### src/rtl/serial_addsub_ctrl.sv
// serial_addsub_ctrl: bit-serial add/subtract controller.
// Two requesters share one 1-bit add/subtract cell through a round-robin arbiter.
// Operands are streamed through the cell LSB-first over WIDTH cycles.
// Optional feature macro: SERIAL_OVF_EN. When it is defined, the carry into the
// MSB is kept and signed overflow is reported. When it is undefined, ovf stays 0.

// 1-bit add/subtract cell: sel=1 inverts b so that a-b = a + ~b + 1.
// The +1 enters through Cin. In gate-delay simulation the Sum path can take
// up to 35 ns, so the clock period must be at least 50 ns.
module FullAdder_1_bit (
  input  logic a,
  input  logic b,
  input  logic sel,
  input  logic Cin,
  output logic Sum,
  output logic Cout
);
  logic bx;

  // Conditional inversion of b, followed by a plain full adder.
  always_comb begin
    bx   = b ^ sel;
    Sum  = a ^ bx ^ Cin;
    Cout = (a & bx) | (Cin & (a ^ bx));
  end
endmodule

module serial_addsub_ctrl #(
  parameter int WIDTH = 8
) (
  input  logic             clk,
  input  logic             rst_n,
  input  logic             req0,
  input  logic             req1,
  input  logic [WIDTH-1:0] a0,
  input  logic [WIDTH-1:0] b0,
  input  logic [WIDTH-1:0] a1,
  input  logic [WIDTH-1:0] b1,
  input  logic             sel0,
  input  logic             sel1,
  output logic             busy,
  output logic             done,
  output logic             done_id,
  output logic [WIDTH-1:0] result,
  output logic             cout,
  output logic             ovf
);
  localparam int CW = (WIDTH > 2) ? $clog2(WIDTH) : 1;

  typedef enum logic [1:0] {IDLE, RUN, DONE} state_t;

  state_t           state;
  logic             ptr;      // last-served requester
  logic             served;   // requester of the in-flight operation
  logic             sel_q;
  logic             carry;
  logic [CW-1:0]    cnt;
  logic [WIDTH-1:0] op_a;
  logic [WIDTH-1:0] op_b;
  logic [WIDTH-1:0] res_sh;   // shift register that collects the result bits
`ifdef SERIAL_OVF_EN
  logic             cmsb;     // carry into the MSB
`endif

  logic             any_req;
  logic             winner;
  logic             sum_w;
  logic             cout_w;
  logic [WIDTH-1:0] res_next;

  // Round-robin pick: on a tie, the requester that was not served last wins.
  always_comb begin
    any_req = req0 | req1;
    if (req0 && req1) winner = ~ptr;
    else              winner = req1;
  end

  FullAdder_1_bit u_cell (
    .a    (op_a[0]),
    .b    (op_b[0]),
    .sel  (sel_q),
    .Cin  (carry),
    .Sum  (sum_w),
    .Cout (cout_w)
  );

  // Next value of the result shifter: the new sum bit enters at the MSB.
  always_comb begin
    res_next = {sum_w, res_sh[WIDTH-1:1]};
  end

  // Control FSM with registered outputs.
  // The visible result is loaded only at the last shift, so it holds between operations.
  always_ff @(posedge clk or negedge rst_n) begin
    if (!rst_n) begin
      state   <= IDLE;
      ptr     <= 1'b1;
      served  <= 1'b0;
      sel_q   <= 1'b0;
      carry   <= 1'b0;
      cnt     <= '0;
      op_a    <= '0;
      op_b    <= '0;
      res_sh  <= '0;
`ifdef SERIAL_OVF_EN
      cmsb    <= 1'b0;
`endif
      busy    <= 1'b0;
      done    <= 1'b0;
      done_id <= 1'b0;
      result  <= '0;
      cout    <= 1'b0;
      ovf     <= 1'b0;
    end else begin
      case (state)
        IDLE: begin
          if (any_req) begin
            op_a   <= winner ? a1 : a0;
            op_b   <= winner ? b1 : b0;
            sel_q  <= winner ? sel1 : sel0;
            carry  <= winner ? sel1 : sel0;
            cnt    <= '0;
            served <= winner;
            busy   <= 1'b1;
            state  <= RUN;
          end
        end
        RUN: begin
          res_sh <= res_next;
          op_a   <= op_a >> 1;
          op_b   <= op_b >> 1;
          carry  <= cout_w;
          cnt    <= cnt + CW'(1);
`ifdef SERIAL_OVF_EN
          if (cnt == CW'(WIDTH - 2)) cmsb <= cout_w;
`endif
          if (cnt == CW'(WIDTH - 1)) begin
            state   <= DONE;
            done    <= 1'b1;
            done_id <= served;
            result  <= res_next;
            cout    <= cout_w;
`ifdef SERIAL_OVF_EN
            ovf     <= cout_w ^ cmsb;
`else
            ovf     <= 1'b0;
`endif
          end
        end
        DONE: begin
          done  <= 1'b0;
          busy  <= 1'b0;
          ptr   <= served;
          state <= IDLE;
        end
        default: state <= IDLE;
      endcase
    end
  end
endmodule
### config.mk
export PLATFORM = ihp-sg13g2
export DESIGN_NAME = serial_addsub_ctrl
export DESIGN_NICKNAME = d
export VERILOG_FILES = /design/src/rtl/serial_addsub_ctrl.sv
export SDC_FILE = /design/constraint.sdc
export NUM_CORES = 1
export LEC_CHECK = 0
export ABC_AREA = 1
export BUFFER_PORTS_ARGS = -buffer_cell sg13g2_buf_4
export CAP_MARGIN = 20
export CORE_UTILIZATION = 56
export DETAILED_ROUTE_END_ITERATION = 6
export PLACE_DENSITY_LB_ADDON = 0.08
export SLEW_MARGIN = 20
export SYNTH_ARGS = -nofsm -noshare
export SYNTH_HDL_FRONTEND = slang
export SYNTH_SLANG_ARGS = --single-unit
export TNS_END_PERCENT = 10
### constraint.sdc
create_clock -name clk -period 2.3 [get_ports clk]
set_clock_uncertainty 0.1 [all_clocks]
set_input_delay 0.345 -clock clk [delete_from_list [all_inputs] [get_ports clk]]
set_output_delay 0.345 -clock clk [all_outputs]
set_load 0.05 [all_outputs]
==> metrics.md, run 1 <==
| Metric | Value |
|---|---|
| Worst-Margin Slew | 0.354 ns |
| Synthesized Nets | 309 |
| Crit path arrival time | around 1.5 ns |
| Clock transition at path regs | 0.04 ns |
| Longest Clk Path Bufs | 2 |
| MaxCap Viol Count | 0 |
| Pre-antenna DRT Iters | 4 |
| Gr ovfl total | 0 |
| Post-synthesis sequential area ratio | 54.0% |
| Vias per inst | 5.40 |
| Vias post-DR | approximately 1,800 |
| Worst EP required | 2.29 ns |
| Clk root buf | buf_4 |
| Post-CTS Setup Inserts | 0 |
| Dpl ws | between 0.7 and 0.8 ns |
| Cell variety after synth | 19 |
| YS warnings | 1 |
| Comb pwr share | 33.1% |
| IO Port Bufs | 49 |
| Crit end category | flop |
| Max-slew headroom | a little under nine tenths |
| DRT iter0 DRCs | 54 |
| Clock Latency Late Sink | 0.22 ns |
| Starting Density | 59.8% |
| Largest net degree at the start of global routing | 9 |
| First-pass GRT wire length | 11.7 mm |
| Internal power | 0.00202 W |
| Final setup fails | 0 |
| IO Pins | 51 |
| Area of the core | ~6700 um^2 |
| Sequential cell fraction of total power | between 50% and 60% |
| Avg WL per Cell | between 20 and 25 um |
| Detail Route Metal4 WL | 114 um |
| CTS Sinks | 44 |
| Final Worst Setup Slack | roughly 0.80 ns |
| Worst Path Class, Setup | reg -> reg |
| # hold bufs at CTS | 0 |
| GRT Util Overall | under 10% |
| Top FF cell, synth | dfrbpq_1 |
| Cell total after placement | about 330 |
| Sum Neg Setup Slack | 0 ns |
| GP Congestion | 0.485 |
| Final min period | 1.50 ns |
| Synth Cell Area | ~4000 um^2 |
| Clock share of power | 10.8% |
| Number of antenna violations at the first check in global routing | 0 |
| NetSw | 0.000866 W |
| Final hold slack | 0.195 ns |
| Max Slew Vio Count | 0 |
| CTS tree | done |
| Max-fanout violation count | 0 |
| Post-CTS Resized | 0 |
| Share of layout cells above drive strength 1 | about a fifth |
| Synth Area per Inst | 14.7 um^2 |
| CP Max Fanout | 8 |
| Tapcells | 0 |
| ANT cells | 0 |
| Syn Inst Count | 271 |
| Peak Freq | 0.666 GHz |
| Crit path launch type | flop |
| Final Non-Filler Cells | around 340 |
| Routed wire length | 7.07 mm |
| Final hold violation count | 0 |
| HPWL after detailed placement | between 5 and 6 mm |
| Die area | 14,300 um^2 |
| RSZ-0062 raised after global routing | no |
| WL Metal2 | 3.81 mm |
| CTS HTree Levels | 3 |
| Flops & latches, synth | 44 |
| Post-route ant nets | 0 |
| Min-delay worst type | reg -> reg |
| CTS buffer count | 9 |
| Worst vdd ir | between 6000 and 7000 uV |
| LEAKAGE | ~150 nW |
| Row cnt | 21 |
| Design Area, Final | 4840 um^2 |
| Status | finished, final reports clean |
| Sw Share | 30.0% |
| Chip Width | 119 um |
| Fillers | between 300 and 400 |
| Pwr/cell area | 596 nW/um^2 |
| Die Span Y | 119 um |
| Cell Area, Placed | 4690 um^2 |
| Vias in the first global route | 1,975 |
| Synth-to-layout area growth | 21.4% |
| Post-layout nets | around 380 |
| WL Metal3 | 3.15 mm |
| Number of remaining DRC errors | 0 |
| Tcrit/Tclk final | around 65% |
[final cells by class]
type / instances / area [um^2] / area share [%]
clock buffer: 9 / 131 / 2.70
tie: 1 / 7.26 / 0.150
clock inverter: 4 / 21.8 / 0.449
sequential: 44 / 2160 / 44.5
inverter: 41 / 240 / 4.94
timing repair buffer: 69 / 856 / 17.7
multi-input combinational: 173 / 1430 / 29.6
[worst paths after layout]
kind,endpoint,slack (ns),cells after the start,startpoint
setup / recovery,result[4],0.80,9,state[1]
hold / removal,result[3],0.20,2,result[3]
setup reg to reg,result[4],0.80,9,state[1]
hold reg to reg,result[3],0.20,2,result[3]
max in group asynchronous,served,1.38,3,rst_n
min in group asynchronous,op_b[1],0.42,2,rst_n
[synth_stat cells (2+ instances only)]
master	number	area share [%]
o21ai_1	49	11
buf_4	4	1.5
nor2_1	17	3.1
nand3_1	16	3.6
a21oi_1	11	2.5
nand2_2	4	1.1
buf_8	2	1.2
inv_1	38	5.2
dfrbpq_1	44	54
nand2b_1	5	1.1
inv_2	2	0.36
buf_1	3	0.55
buf_2	3	0.68
nand2_1	68	12
[cells in the final DEF (no fill, tap or decap)]
cell type  Yosys  layout
a21oi_1       11      11
dfrbpq_1      44      44
nor2_1        17      17
a22oi_1        1       1
buf_4          4      58
mux2_1         1       1
nand2_2        4       4
nand2_1       68      68
nand3_1       16      16
nor3_1         1       1
tielo          1       1
nand2b_1       5       5
o21ai_1       49      49
inv_1         38      42
inv_2          2       2
buf_1          3      20
inv_8          1       1
[critical path, cell delays in order (launching register included)]
cell and delay, ns:
dfrbpq_1 0.18, inv_1 0.07, nand2_2 0.11, buf_1 0.25, inv_8 0.08, nand2_2 0.08
buf_1 0.17, buf_1 0.19, nand2_1 0.09, o21ai_1 0.06
[power groups by stage]
stage / clock [W] / sequential [W] / combinational, W
detailed placement: 0 / 0.00163 / 0.000958
finish: 0.000311 / 0.00162 / 0.000954
global route: 0.000347 / 0.00164 / 0.00107
floorplan: 0 / 0.00174 / 0.000566
global placement: 0 / 0.00163 / 0.000930
CTS: 0.000321 / 0.00162 / 0.000964
[stage by stage]
step | power (W) | util [%]
after floorplan | 0.00231 | -
after global placement | 0.00256 | 70.4
after detailed placement | 0.00259 | 70.4
after CTS | 0.00291 | 72.7
after global routing | 0.00306 | 72.7
final | 0.00288 | 72.7
[sequential cells by signal (all words and copies together), names as in the netlist]
signal	cells
busy	1
carry	1
cnt	3
cout	1
done	1
done_id	1
op_a	8
op_b	8
ptr	1
res_sh	7
result	8
sel_q	1
served	1
state	2
[kinds of logic after synthesis]
group	synth area share (%)
AND/OR/NAND/NOR	21.6
flip-flops	54.0
other	0.182
AO/OA/AOI/OAI	13.9
buffers and inverters	9.87
multiplexers	0.455
[layer usage]
metal	track usage, %	part of all wire, %	up-vias
Metal3	12.3	45	25
Metal5	0	0	-
Metal2	17.9	54	783
Metal1	-	-	1034
Metal4	0	1.6	0
(Power assumes the default switching activity.)
==> inputs of run 2 (changes only) <==
--- a/config.mk
+++ b/config.mk
@@ -5,10 +5,10 @@
 export SDC_FILE = /design/constraint.sdc
 export NUM_CORES = 1
 export LEC_CHECK = 0
-export ABC_AREA = 1
+export ABC_AREA = 0
 export BUFFER_PORTS_ARGS = -buffer_cell sg13g2_buf_4
 export CAP_MARGIN = 20
-export CORE_UTILIZATION = 56
+export CORE_UTILIZATION = 54
 export DETAILED_ROUTE_END_ITERATION = 6
 export PLACE_DENSITY_LB_ADDON = 0.08
 export SLEW_MARGIN = 20
==> constraint.sdc (replaced) <==
create_clock -name clk -period 1.4 [get_ports clk]
set_clock_uncertainty 0.1 [all_clocks]
set_input_delay 0.21 -clock clk [delete_from_list [all_inputs] [get_ports clk]]
set_output_delay 0.21 -clock clk [all_outputs]
set_load 0.05 [all_outputs]
==> metrics.md, run 2 <==
| Metric | Value |
|---|---|
| Status | finished, final reports clean |
| Internal power | 0.00353 W |
| Synth top area share | ~56% |
| CTS HTree Levels | 3 |
| Sum Neg Setup Slack | 0 ns |
| Clk root buf | buf_4 |
| Commonest non-fill, non-tap cell in the layout | buf_4 |
| Worst Path Class, Setup | reg -> reg |
| Max-slew headroom | about 90% |
| Crit path arrival time | around 1.3 ns |
| CTS tree | done |
| Biggest regs | op_a (8), op_b (8), result (8) |
| First-pass GRT wire length | 11.6 mm |
| Peak Freq | between 0.8 and 0.9 GHz |
| Vias per inst | approximately 6 |
| Buf+Inv Stages, Crit Path | 1 |
| Sw Share | 27.6% |
| Post-layout nets | 309 |
| Sequential cell fraction of total power | 56.8% |
| Top Family by Delay on Critical Path | simple AND/OR/NAND/NOR gates |
| Routed wire length | ~7.3 mm |
| CTS Sinks | 44 |
| Final hold violation count | 0 |
| DRT iter0 DRCs | 103 |
| Avg WL per Cell | 26.8 um |
| Post-route ant nets | 0 |
| Min-delay worst type | in -> async |
| Synthesized Nets | 238 |
| Cell variety after synth | 28 |
| IO Port Bufs | 49 |
| Number of remaining DRC errors | 0 |
| Pwr/cell area | just over 1000 nW/um^2 |
| MaxCap Viol Count | 0 |
| Worst EP required | 1.41 ns |
| Cell Area, Placed | 4650 um^2 |
| Crit end category | flop |
| HPWL after detailed placement | 5.79 mm |
| Vias post-DR | 1,670 |
| Clock transition at path regs | 0.04 ns |
| Die Span Y | 120 um |
| Starting Density | 55.4% |
| Crit path launch type | flop |
| Design Area, Final | between 4000 and 5000 um^2 |
| Final setup fails | 0 |
| Reg2reg end | result[3] |
| Pre-antenna DRT Iters | 4 |
| Post-synthesis sequential area ratio | between 50% and 60% |
| Tapcells | 0 |
| Max Slew Vio Count | 0 |
| Share of layout cells above drive strength 1 | 25.6% |
| GRT Util Overall | 7.39% |
| Worst-case reg-to-reg path depth | 4 |
| Commonest cells after routing, fill and taps aside | 58 x buf_4, 44 x dfrbpq_1, 21 x nor2_1 |
| Most frequent cell after synthesis | dfrbpq_1 |
| Die area | 14,300 um^2 |
| Post-CTS Resized | 0 |
| Top post-synthesis cells by area | dfrbpq_1 56%, mux2_1 8.0%, a221oi_1 5.6% |
| GP Congestion | 0.490 |
| Flops & latches, synth | 44 |
| Reg2Reg Setup Slack | 0.16 ns |
| Crit path max-delay cell type | dfrbpq_1 |
| Vias in the first global route | ~1,700 |
| CP Max Fanout | 8 |
| Synth-to-layout area growth | 24.1% |
| Clock share of power | 10.9% |
| Row cnt | 22 |
| Cell-by-cell trace of the critical path | nor2b_2, and2_1, buf_2, mux2_1 |
| Synth Cell Area | a little under 4000 um^2 |
| Area of the core | 6990 um^2 |
| Tcrit/Tclk final | 88.8% |
| NetSw | 0.00134 W |
| IO Pins | 51 |
| Comb pwr share | 32.4% |
| Top FF cell, synth | dfrbpq_1 |
| Final min period | 1.24 ns |
| Max incr delay on CP | between 0.2 and 0.3 ns |
| Post-CTS Setup Inserts | 0 |
| Synth Area per Inst | roughly 19 um^2 |
| Syn Inst Count | 200 |
| LEAKAGE | 171 nW |
| Longest Clk Path Bufs | 2 |
| Dominant cell type by area after synthesis | dfrbpq_1 |
| Post-synth top cells | 44 x dfrbpq_1, 21 x nor2_1, 18 x and2_1 |
| Gr ovfl total | 0 |
| ANT cells | 0 |
| Worst-Margin Slew | 0.251 ns |
| Chip Width | 120 um |
| RSZ-0062 raised after global routing | no |
| Max-fanout violation count | 0 |
| CTS buffer count | 9 |
| Worst vdd ir | 7300 uV |
| # hold bufs at CTS | 0 |
| YS warnings | 1 |
| RR Startpoint | state[0] |
| Number of antenna violations at the first check in global routing | 0 |
| Clock Latency Late Sink | 0.23 ns |
| Largest net degree at the start of global routing | 9 |
[run 2: cell count changes in the layout (fill, tap and decap cells not counted), sizes merged, moves of 5 or more]
| cell | change |
|---|---|
| o21ai | -44 |
| nand2 | -64 |
| a21oi | -6 |
| mux2 | +16 |
| buf | +6 |
| inv | -39 |
| a22oi | +15 |
| nor2b | +16 |
| nor2 | +5 |
| nand3 | -16 |
| a221oi | +15 |
| and2 | +18 |
[run 2: power groups by stage]
stage	clock network [W]	logic, W	registers (W)
finish	0.000529	0.00158	0.00277
global placement	0	0.00153	0.00276
detailed placement	0	0.00158	0.00279
floorplan	0	0.000881	0.00295
global route	0.000591	0.00171	0.00282
CTS	0.000533	0.00159	0.00277
[run 2: how the worst max path moves through the flow]
stage                         from   endpoint  cells past startpoint
final                     state[0]  result[3]                      4
after global placement        req0    op_a[0]                      6
after CTS                 state[0]  result[3]                      4
after detailed placement      req0    op_a[3]                      6
after global routing      state[0]  result[3]                      4
after floorplan               req1    op_a[1]                      6
[run 2: routing by layer]
| layer | track usage (%) | vias to the layer above | wire, um |
|---|---|---|---|
| Metal1 | - | 886 | - |
| Metal2 | 19.6 | 754 | 4070 |
| Metal3 | 10.9 | 30 | 3120 |
| Metal4 | 0.100 | 0 | 130 |
| Metal5 | 0 | - | 0 |
[run 2: logic make-up (layout without fill, tap and decap cells)]
group / Yosys count / after routing / synth area share [%]
simple gates: 73 / 73 / 16.4
compound gates: 44 / 44 / 13.4
flops: 44 / 44 / 55.7
mux: 17 / 17 / 7.97
buf+inv: 17 / 90 / 4.78
xor+xnor: 4 / 4 / 1.50
other cells: 1 / 1 / 0.188
[run 2: cell type report]
| class | count | area (um^2) |
|---|---|---|
| timing repair buffer | 75 | 954 |
| fill | 328 | 2180 |
| clock inverter | 4 | 21.8 |
| sequential | 44 | 2160 |
| inverter | 2 | 10.9 |
| tie | 1 | 7.26 |
| clock buffer | 9 | 131 |
| multi-input combinational | 138 | 1520 |
[run 2: stage by stage]
stage               power (W)  hold slack [ns]  worst slack, ns  std cells  util [%]
floorplan             0.00383            0.160            0.382        200         -
global placement      0.00429            0.176            0.201        260      66.6
detailed placement    0.00437            0.199            0.115        260      66.6
CTS                   0.00489           0.0917            0.156        273      68.8
global route          0.00512           0.0784           0.0695        273      68.8
finish                0.00487           0.0920            0.156        273      68.8
==> inputs of run 3 (changes only) <==
--- a/config.mk
+++ b/config.mk
@@ -8,6 +8,7 @@
 export ABC_AREA = 0
 export BUFFER_PORTS_ARGS = -buffer_cell sg13g2_buf_4
 export CAP_MARGIN = 20
+export CORE_MARGIN = 24
 export CORE_UTILIZATION = 54
 export DETAILED_ROUTE_END_ITERATION = 6
 export PLACE_DENSITY_LB_ADDON = 0.08
==> metrics.md, run 3 (synthesis results as in run 2) <==
| Metric | Value |
|---|---|
| LEAKAGE | 158 nW |
| Row cnt | 21 |
| RR Startpoint | state[0] |
| Min-delay worst type | in -> async |
| Commonest non-fill, non-tap cell in the layout | buf_4 |
| Comb pwr share | 31.9% |
| Crit path launch type | flop |
| Vias per inst | 6.06 |
| Sequential cell fraction of total power | 57.4% |
| Dpl ws | 0.179 ns |
| Sum Neg Setup Slack | 0 ns |
| Final hold violation count | 0 |
| # hold bufs at CTS | 0 |
| Max Slew Vio Count | 0 |
| Max incr delay on CP | 0.27 ns |
| NetSw | roughly 0.0013 W |
| Die area | 17,600 um^2 |
| Commonest cells after routing, fill and taps aside | 58 x buf_4, 44 x dfrbpq_1, 23 x buf_1 |
| Final Worst Setup Slack | 0.174 ns |
| Post-CTS Setup Inserts | 0 |
| Post-layout nets | 311 |
| Clock transition at path regs | 0.05 ns |
| Final min period | 1.23 ns |
| Pre-antenna DRT Iters | 4 |
| ANT cells | 0 |
| Tcrit/Tclk final | 87.6% |
| Post-CTS Resized | 0 |
| Crit end category | flop |
| Worst path depth | 4 |
| Clock Latency Late Sink | roughly 0.22 ns |
| Vias in the first global route | 1,844 |
| Chip Width | 133 um |
| Internal power | 0.00351 W |
| Worst-case reg-to-reg path depth | 4 |
| Buf+Inv Stages, Crit Path | 1 |
| DRT iter0 DRCs | slightly below 90 |
| GP Congestion | 0.508 |
| Worst EP required | 1.40 ns |
| HPWL after detailed placement | 5.91 mm |
| Area of the core | 6710 um^2 |
| Reg2reg end | result[1] |
| Share of layout cells above drive strength 1 | 25.1% |
| Gr ovfl total | 0 |
| Vias post-DR | 1,666 |
| Cell-by-cell trace of the critical path | nor2b_2, and2_1, buf_2, mux2_1 |
| Clock share of power | 10.7% |
| Worst-Margin Slew | 0.237 ns |
| Worst Path Class, Setup | reg -> reg |
| Clk root buf | buf_4 |
| Final setup fails | 0 |
| Pwr/cell area | 1010 nW/um^2 |
| CTS buffer count | 9 |
| Worst vdd ir | 7370 uV |
| Max-slew headroom | between 90 and 100% |
| First-pass GRT wire length | approximately 11 mm |
| Number of antenna violations at the first check in global routing | 0 |
| IO Port Bufs | just under 50 |
| Peak Freq | 0.816 GHz |
| Avg WL per Cell | 26.7 um |
| Routed wire length | between 7 and 8 mm |
| Number of remaining DRC errors | 0 |
| Sw Share | between 20% and 30% |
| MaxCap Viol Count | 0 |
| Longest Clk Path Bufs | 2 |
| CTS HTree Levels | 3 |
| Crit path arrival time | 1.23 ns |
| Post-route ant nets | 0 |
| CP Max Fanout | 8 |
| Top Family by Delay on Critical Path | simple AND/OR/NAND/NOR gates |
| Starting Density | 57.7% |
| IO Pins | between 50 and 60 |
| CTS tree | done |
| Reg2Reg Setup Slack | 0.17 ns |
| Status | finished, final reports clean |
| RSZ-0062 raised after global routing | no |
| Die Span Y | approximately 130 um |
| CTS Sinks | 44 |
| Crit path max-delay cell type | dfrbpq_1 |
| Max-fanout violation count | 0 |
| Synth-to-layout area growth | 23.3% |
| Largest net degree at the start of global routing | 9 |
| Biggest regs | op_a (8), op_b (8), result (8) |
| GRT Util Overall | 5.75% |
| Tapcells | 0 |
-- run 3: cell count changes in the layout (fill, tap and decap cells not counted), sizes merged --
cell  delta
buf      +2
-- run 3: layout make-up --
| class | instances | area (um^2) |
|---|---|---|
| fillers | 299 | 1930 |
| flip-flops and latches | 44 | 2160 |
| clock buffers | 9 | 131 |
| multi-input cells | 138 | 1520 |
| tie cells | 1 | 7.26 |
| inverters | 2 | 10.9 |
| clock inverters | 4 | 21.8 |
| repair buffers | 77 | 924 |
-- run 3: stage by stage --
stage,hold WS (ns),util [%],area (um^2),std cells,power [W]
final,0.0992,71.2,4770,275,0.00481
after global placement,0.174,68.9,4620,262,0.00427
after CTS,0.0967,71.2,4770,275,0.00485
after detailed placement,0.192,68.9,4620,262,0.00433
after floorplan,0.160,-,3870,200,0.00383
after global routing,0.0807,71.2,4770,275,0.00507
-- run 3: worst register-to-register path, stage by stage, from the launching register on --
cell and delay (ns):
dfrbpq_1 0.27, nor2b_2 0.21, and2_1 0.18, buf_2 0.16, mux2_1 0.18
-- run 3: worst max-delay path by stage --
stage | from | end | slack, ns
4_1_cts | state[0] | result[1] | 0.17
2_1_floorplan | req1 | op_a[1] | 0.38
3_3_place_gp | req1 | op_a[4] | 0.22
3_5_place_dp | req1 | op_b[6] | 0.18
5_1_grt | state[0] | result[1] | 0.10
6_report | state[0] | result[1] | 0.17
-- run 3: power by group through the flow --
stage | sequential, W | clock (W) | combinational, W
after floorplan | 0.00295 | 0 | 0.000881
after global placement | 0.00277 | 0 | 0.00150
after detailed placement | 0.00279 | 0 | 0.00154
after CTS | 0.00277 | 0.000530 | 0.00155
after global routing | 0.00281 | 0.000589 | 0.00167
final | 0.00276 | 0.000516 | 0.00153
-- run 3: routing by layer --
layer   wire [um]  track usage [%]
Metal4         47                0
Metal5          0                0
Metal2       3980             14.1
Metal3       3310             9.40
